File: config.mk
export PLATFORM = ihp-sg13g2
export DESIGN_NAME = regfile_scoreboard
export DESIGN_NICKNAME = d
export VERILOG_FILES = /design/src/rtl/regfile_scoreboard.sv
export SDC_FILE = /design/constraint.sdc
export NUM_CORES = 2
export LEC_CHECK = 0
export BUFFER_PORTS_ARGS = -buffer_cell sg13g2_buf_1
export CAP_MARGIN = 20
export CORE_MARGIN = 35
export CORE_UTILIZATION = 45
export CTS_CLUSTER_DIAMETER = 60
export DETAILED_ROUTE_END_ITERATION = 8
export PLACE_DENSITY = 0.71
export SLEW_MARGIN = 10
export SYNTH_ARGS = -nofsm -noshare
export SYNTH_HDL_FRONTEND = slang
export SYNTH_SLANG_ARGS = --single-unit
File: constraint.sdc
create_clock -name CLK -period 1.45 [get_ports CLK]
set_input_delay 0.145 -clock CLK [delete_from_list [all_inputs] [get_ports CLK]]
set_output_delay 0.145 -clock CLK [all_outputs]
set_load 0.05 [all_outputs]
File: src/rtl/regfile_scoreboard.sv
// Two-read / one-write register file with a per-register pending-write scoreboard.
// Read data and busy flags are registered; an optional same-edge write is forwarded to the read ports.
module regfile_scoreboard #(
    parameter int DATA_W   = 32,
    parameter int ADDR_W   = 5,
    parameter int ZERO_REG = 1,
    parameter int BYPASS   = 1
) (
    input  logic              CLK,
    input  logic              RST_N,
    input  logic [ADDR_W-1:0] A1,
    input  logic [ADDR_W-1:0] A2,
    input  logic              RE,
    input  logic [ADDR_W-1:0] A3,
    input  logic [DATA_W-1:0] WD,
    input  logic              RegWrite,
    input  logic              ISSUE,
    input  logic [ADDR_W-1:0] IA,
    output logic [DATA_W-1:0] RD1,
    output logic [DATA_W-1:0] RD2,
    output logic              BUSY1,
    output logic              BUSY2
);

    localparam int DEPTH = 1 << ADDR_W;

    logic [DATA_W-1:0] regs_reg [DEPTH];
    logic [DEPTH-1:0]  pend_reg;
    logic [DEPTH-1:0]  pend_next;
    logic [DATA_W-1:0] rd1_reg, rd2_reg;
    logic [DATA_W-1:0] rd1_next, rd2_next;
    logic              busy1_reg, busy2_reg;
    logic              write_en;

    assign write_en = RegWrite && !((ZERO_REG != 0) && (A3 == '0));

    // Issue wins over a same-cycle retire: the new producer supersedes the old one.
    genvar gi;
    generate
        for (gi = 0; gi < DEPTH; gi++) begin : g_pend
            localparam logic [ADDR_W-1:0] IDX       = ADDR_W'(gi);
            localparam bit                HARD_ZERO = (ZERO_REG != 0) && (gi == 0);
            logic hit_write;
            logic hit_issue;
            assign hit_write     = RegWrite && (A3 == IDX);
            assign hit_issue     = ISSUE && (IA == IDX);
            assign pend_next[gi] = !HARD_ZERO && ((pend_reg[gi] && !hit_write) || hit_issue);
        end
    endgenerate

    function automatic logic [DATA_W-1:0] read_sel(
        input logic [ADDR_W-1:0] addr,
        input logic [DATA_W-1:0] stored,
        input logic              wr,
        input logic [ADDR_W-1:0] waddr,
        input logic [DATA_W-1:0] wdata
    );
        logic [DATA_W-1:0] value;
        value = stored;
        if ((ZERO_REG != 0) && (addr == '0)) begin
            value = '0;
        end else if ((BYPASS != 0) && wr && (waddr == addr)) begin
            value = wdata;
        end
        return value;
    endfunction

    always_comb begin
        rd1_next = read_sel(A1, regs_reg[A1], RegWrite, A3, WD);
        rd2_next = read_sel(A2, regs_reg[A2], RegWrite, A3, WD);
    end

    always_ff @(posedge CLK or negedge RST_N) begin
        if (!RST_N) begin
            for (int i = 0; i < DEPTH; i++) begin
                regs_reg[i] <= '0;
            end
        end else if (write_en) begin
            regs_reg[A3] <= WD;
        end
    end

    always_ff @(posedge CLK or negedge RST_N) begin
        if (!RST_N) begin
            pend_reg <= '0;
        end else begin
            pend_reg <= pend_next;
        end
    end

    // Busy reflects the post-edge scoreboard so it agrees with forwarded data.
    always_ff @(posedge CLK or negedge RST_N) begin
        if (!RST_N) begin
            rd1_reg   <= '0;
            rd2_reg   <= '0;
            busy1_reg <= 1'b0;
            busy2_reg <= 1'b0;
        end else if (RE) begin
            rd1_reg   <= rd1_next;
            rd2_reg   <= rd2_next;
            busy1_reg <= pend_next[A1];
            busy2_reg <= pend_next[A2];
        end
    end

    assign RD1   = rd1_reg;
    assign RD2   = rd2_reg;
    assign BUSY1 = busy1_reg;
    assign BUSY2 = busy2_reg;

endmodule

Yosys cells after proc, flatten, opt, wreduce, memory -nomap -nowiden. Index checks and enable logic that the tools add are counted.

Register bits after elaboration: 1121. Latch bits: 0. Bits in writable memories: 0. Bits in read-only memories: 0. Input port bits: 57. Output and inout port bits: 66. Word-level logic and storage cells: 290. Memories: 0.

Add/sub/neg operators: 0. Multiply operators: 0. Divide/modulo/power cells: 0. Order comparisons: 6. Equal/unequal tests: 64. Shifts and indexed selects: 0. Multiplexer cells: 17. Bitwise operators: 3. Reduce and logical (&&, ||, !) cells: 163.

Operator list (number): $bwmux W1024 (1); $bmux W32 S5 (2); $mux W32 (9); $demux W32 S5 (1); $eq A5 B5 Y1 const B (32); $logic_and A1 B1 Y1 (97); $eq A5 B4 Y1 const B (16); $eq A5 B3 Y1 const B (8); $logic_not A1 Y1 (32); $logic_or A1 B1 Y1 (31); $eq A5 B2 Y1 const B (4); $ge A6 B6 Y1 const B (3); $not A5 Y6 (3); $logic_not A5 Y1 (3); $lt A5 B6 Y1 const B (2); $bmux W1 S5 (2); $eq A5 B1 Y1 const B (2); $eq A5 B5 Y1 (2); $lt A6 B1 Y1 const B (1); $mux W1 (2).

Logic depth before layout (Yosys ltp).
Depth in word-level cells: 7. Gate-level depth with buffers: 12. Depth with buffers taken out: 8.

Worst setup path before layout. OpenSTA, ideal clock, no wires.

Path kind: input to register. From: input port A1[0]. To: register rd1_reg[15], in the netlist RD1[15]. Library setup time: 0.120 ns. Data arrival time: 1.258 ns. Required time: 1.330 ns. Path slack: 0.073 ns. Cell stages on the path: 8. Path buffers: 3. Cell sequence: buf_8 -> buf_4 -> buf_2 -> mux4_1 -> mux4_1 -> o21ai_1 -> a21oi_1 -> a21o_1.

Word-level cells in the longest chain between the ends: 6. Elaborated cells between the ends (all ways): 9. Classes of those cells: eq/ne (1); mux (5); bitwise (1); reduce/logical (2).

RTL lines: from (decl) (RTL line 11) `input logic [ADDR_W-1:0] A1,`; $not A5 Y6 (implied by the code) (RTL line 69) `rd1_next = read_sel(A1, regs_reg[A1], RegWrite, A3, WD);`; $bmux W32 S5 (RTL line 69); $mux W32 (implied by the code) (2 in a row) (RTL line 69); $mux W32 (RTL line 62) `end else if ((BYPASS != 0) && wr && (waddr == addr)) begin`; $mux W32 (*) (RTL line 60) `if ((ZERO_REG != 0) && (addr == '0)) begin`; to (signal assigned) (RTL line 99) `rd1_reg <= rd1_next;`; to (decl) (RTL line 30) `logic [DATA_W-1:0] rd1_reg, rd2_reg;`.

Mark *: on every way between the ends. The rest lies on a longest branch, timed or not. The select of a mux whose other input is x is not followed. A chain may end at the register's enable or synchronous reset.

Worst setup path after layout.
From: input port A3[3]. To: register busy2_reg, in the netlist BUSY2.

Word-level cells in the longest chain between the ends: 7. Elaborated cells between the ends (all ways): 157. Classes of those cells: eq/ne (31); mux (2); reduce/logical (124).

RTL lines: from (decl) (RTL line 14) `input logic [ADDR_W-1:0] A3,`; $eq A5 B1 Y1, or another cell as far along (RTL line 45) `assign hit_write = RegWrite && (A3 == IDX);`; $logic_and A1 B1 Y1 (RTL line 45); $logic_not A1 Y1 (RTL line 47) `assign pend_next[gi] = !HARD_ZERO && ((pend_reg[gi] && !hit_write) || hit_issue);`; $logic_and A1 B1 Y1 (RTL line 47); $logic_or A1 B1 Y1 (RTL line 47); $bmux W1 S5 (*) (RTL line 102) `busy2_reg <= pend_next[A2];`; $mux W1 (implied by the code) (*) (RTL line 102); to (signal assigned) (RTL line 102); to (decl) (RTL line 32) `logic busy1_reg, busy2_reg;`.

Marks and branches as above.

==> run_results.csv <==
group,metric,value,unit
synthesis,syn_nets,4082,
setup_path,rr_startpoint,"regs_reg[921]",
clocking,cts_buffers,196,
synthesis,netlist.area_leader.share,50.01,%
run_status,status,"finished with violations",
layout,register_area,53350,sq um
synthesis,ys_seq_area_share,50.01,%
layout,filler_cell_count,11320,
setup_path,required,1.73,ns
layout,area_growth,19.80,%
layout,drive_gt1_share,16.41,%
global_route,grt_pass1_vias,41450,
setup_path,crit_start,"A3[3]",
setup_path,reg2reg_depth,8,
place,port_buffers,122,
place,dp_hpwl,192900,microns
setup_path,path_buf_inv,1,
synthesis,synth_area,106700,sq um
synthesis,ys_ff_latch,1089,
run_status,violations,"max-fanout violations, negative setup slack",
flow_run,drv_cap,0,
clocking,clkTransAtPathRegs,0.02,ns
floorplanning,core-area,235500,sq um
floorplanning,die-area,310100,sq um
setup_path,crit_path_cell_trace,"buf_1 -> nor2b_2 -> nand3_1 -> a22oi_1 -> mux4_1 -> nor3_1 -> nor4_1 -> a221oi_1",
sta,drv_fanout,1,
layout,largest_reg_flops,992,
place,dp.cells,4793,
sta,rsz0062_at_grt,"no",
layout,diodes,0,
drt,drc_errors,0,
setup_path,cp_slowest_cell,"nand3_1",
setup_path,cp.arrival,1.80,ns
synthesis,syn_inst,4025,
floorplanning,die_h,556.9,microns
floorplanning,taps,0,
setup_path,rrSetupSlack,0.06,ns
floorplanning,die_w,556.9,microns
setup_path,cp.depth,8,
synthesis,ys_top_cells_by_area,"dfrbpq_1, mux4_1, mux2_1",
synthesis,ys.flop_type,"dfrbpq_1",
sta,slew_headroom,79.33,%
setup_path,critPathKind,"input port to flop",
power,leakagePower,7969,nW
floorplanning,rows,128,
clocking,clockRootBuffer,"buf_16",
sta,fin_crit_sh,104.7,%
sta,tightest_slew,0.5182,ns
setup_path,timing.rr.end,"RD1[25]",
drt,post_drt_wl_per_cell,50.61,microns
layout,final_cells,5071,
drt,ant_nets,0,
sta,fmax,658.7,MHz
sta,fin_worst_skew,0.01772,ns
worst_hold_path,worstHoldPathType,"input port to flop",
sta,finalCriticalPeriod,1.518,ns
sta,final-max-slew-violation-count,0,
global_route,grt_pass1_wl,365200,microns
setup_path,slowest_delay,0.40,ns
sta,final.setup.worst_slack,-0.06825,ns
clocking,clock_latency,0.43,ns
synthesis,synth_area_leader_cell,"dfrbpq_1",
setup_path,cp_max_fo,8,
global_route,overflow,0,
place,place_ws,-0.6293,ns
drt,viasPerCell,7.839,
layout,multi_input_area,47780,sq um
setup_path,crit_path_end_kind,"flop",
drt,totalWireLength,256600,microns
synthesis,yosys_warnings,1,
synthesis,syn-mean-instance-area,26.50,sq um
clocking,htreeDepth,5,
sta,whs,0.08794,ns
drt,vias,39750,
global_route,grt_max_degree,17,
layout,num-nets-final,5078,
global_route,track_usage,10.33,%
floorplanning,initial_core_util,45.30,%
setup_path,start_kind,"input port",
clocking,cts_tree,"built",
setup_path,critPathTopFamily,"simple AND/OR/NAND/NOR gates",
sta,hold_violations,0,
drt,drtIter0Drc,2669,
drt,first_pass_iters,5,
clocking,clock_path_buffers,4,
global_route,antenna_found_initial,0,
power,power.density,752.2,nW/um^2
setup_path,endpoint,"BUSY2",
synthesis,synth.distinct_cells,39,
sta,setup_violations,3,
power,ir_drop,16880,uV
floorplanning,ios,123,
place,place.gp.congestion,0.4868,
clocking,clock_sinks,1089,
[worst min-delay path by stage]
| stage | start | endpoint | slack (ns) | cells after the start |
|---|---|---|---|---|
| after global placement | RD2[13] | RD2[13] | 0.28 | 2 |
| after global routing | WD[22] | regs_reg[918] | 0.003 | 2 |
| after detailed placement | RD2[2] | RD2[2] | 0.28 | 2 |
| after floorplan | RST_N | BUSY1 | 0.24 | 0 |
| final | RE | BUSY1 | 0.09 | 4 |
| after CTS | RE | BUSY1 | 0.002 | 4 |
[layer usage]
layer,up-vias,routed length (microns),global-route usage [%]
Metal3,1193,118600,17.34
Metal2,19660,127300,24.03
Metal5,-,383,0.02701
Metal1,18870,-,-
Metal4,34,10390,0.5370
[repair_timing]
item | in CTS | in global routing
setup buffers | 0 | 2
hold buffers | 28 | 1
resized for setup | 2 | 0
pin swaps | 0 | 2
setup endpoints to repair | 6 | 3
endpoints found under the hold margin | 71 | 1
[cell families (layout without fill, tap and decap cells)]
kind of cell	count (synthesis)	after routing	share of synthesized area (%)
xor+xnor	10	10	0.1361
simple gates	289	289	2.446
flops	1089	1089	50.01
buf+inv	597	1643	5.205
compound gates	384	384	3.688
mux	1656	1656	38.51
[per-stage QoR]
| step | util, % | area [sq um] | TNS, ns | power, mW |
|---|---|---|---|---|
| floorplan | - | 106700 | 0 | 59.76 |
| global placement | 49.82 | 117300 | -106.83 | 64.04 |
| detailed placement | 49.83 | 117400 | -112.97 | 64.33 |
| CTS | 54.26 | 127800 | 0 | 95.91 |
| global route | 54.27 | 127800 | 0 | 98.36 |
| finish | 54.27 | 127800 | -0.08287 | 96.13 |
[synthesized netlist by cell type, types with 22 or more instances]
cell	count
mux2_1	1103
dfrbpq_1	1089
mux4_1	553
buf_1	251
buf_2	142
o21ai_1	142
a22oi_1	91
buf_4	90
inv_1	85
a21oi_1	83
nor2_1	65
nand2b_1	53
a21o_1	45
nand2_1	43
buf_8	26
nand3_1	26
nand4_1	22
[report_power, final]
group / total, mW / switching, mW / internal (mW)
combinational: 13.0 / 5.14 / 7.85
clock: 31.8 / 10.1 / 21.6
sequential: 51.4 / 3.05 / 48.3
[cell type report]
type,instances,area share [%]
sequential,1089,41.74
multi-input combinational,2339,37.38
timing repair buffer,1308,12.71
clock buffer,218,7.635
inverter,87,0.3734
clock inverter,30,0.1590
[worst reg2reg max path, stage by stage (launching register included)]
cell and delay [ns]:
dfrbpq_1 0.20, mux2_1 0.12, a22oi_1 0.09, inv_1 0.04
mux4_1 0.20, o21ai_1 0.27, buf_2 0.17, a21oi_1 0.08
a21o_1 0.12
[placed cells by master (no fill, tap or decap), types with 28 or more instances in the layout]
cell,count
a22oi_1,91
inv_1,99
nand2_1,43
buf_2,206
buf_1,703
buf_16,263
nand2b_1,53
buf_8,210
mux4_1,553
a21o_1,45
o21ai_1,142
mux2_1,1103
buf_4,116
a21oi_1,83
dlygate4sd3_1,28
dfrbpq_1,1089
nor2_1,65
Power figures use the tool's default switching activity.
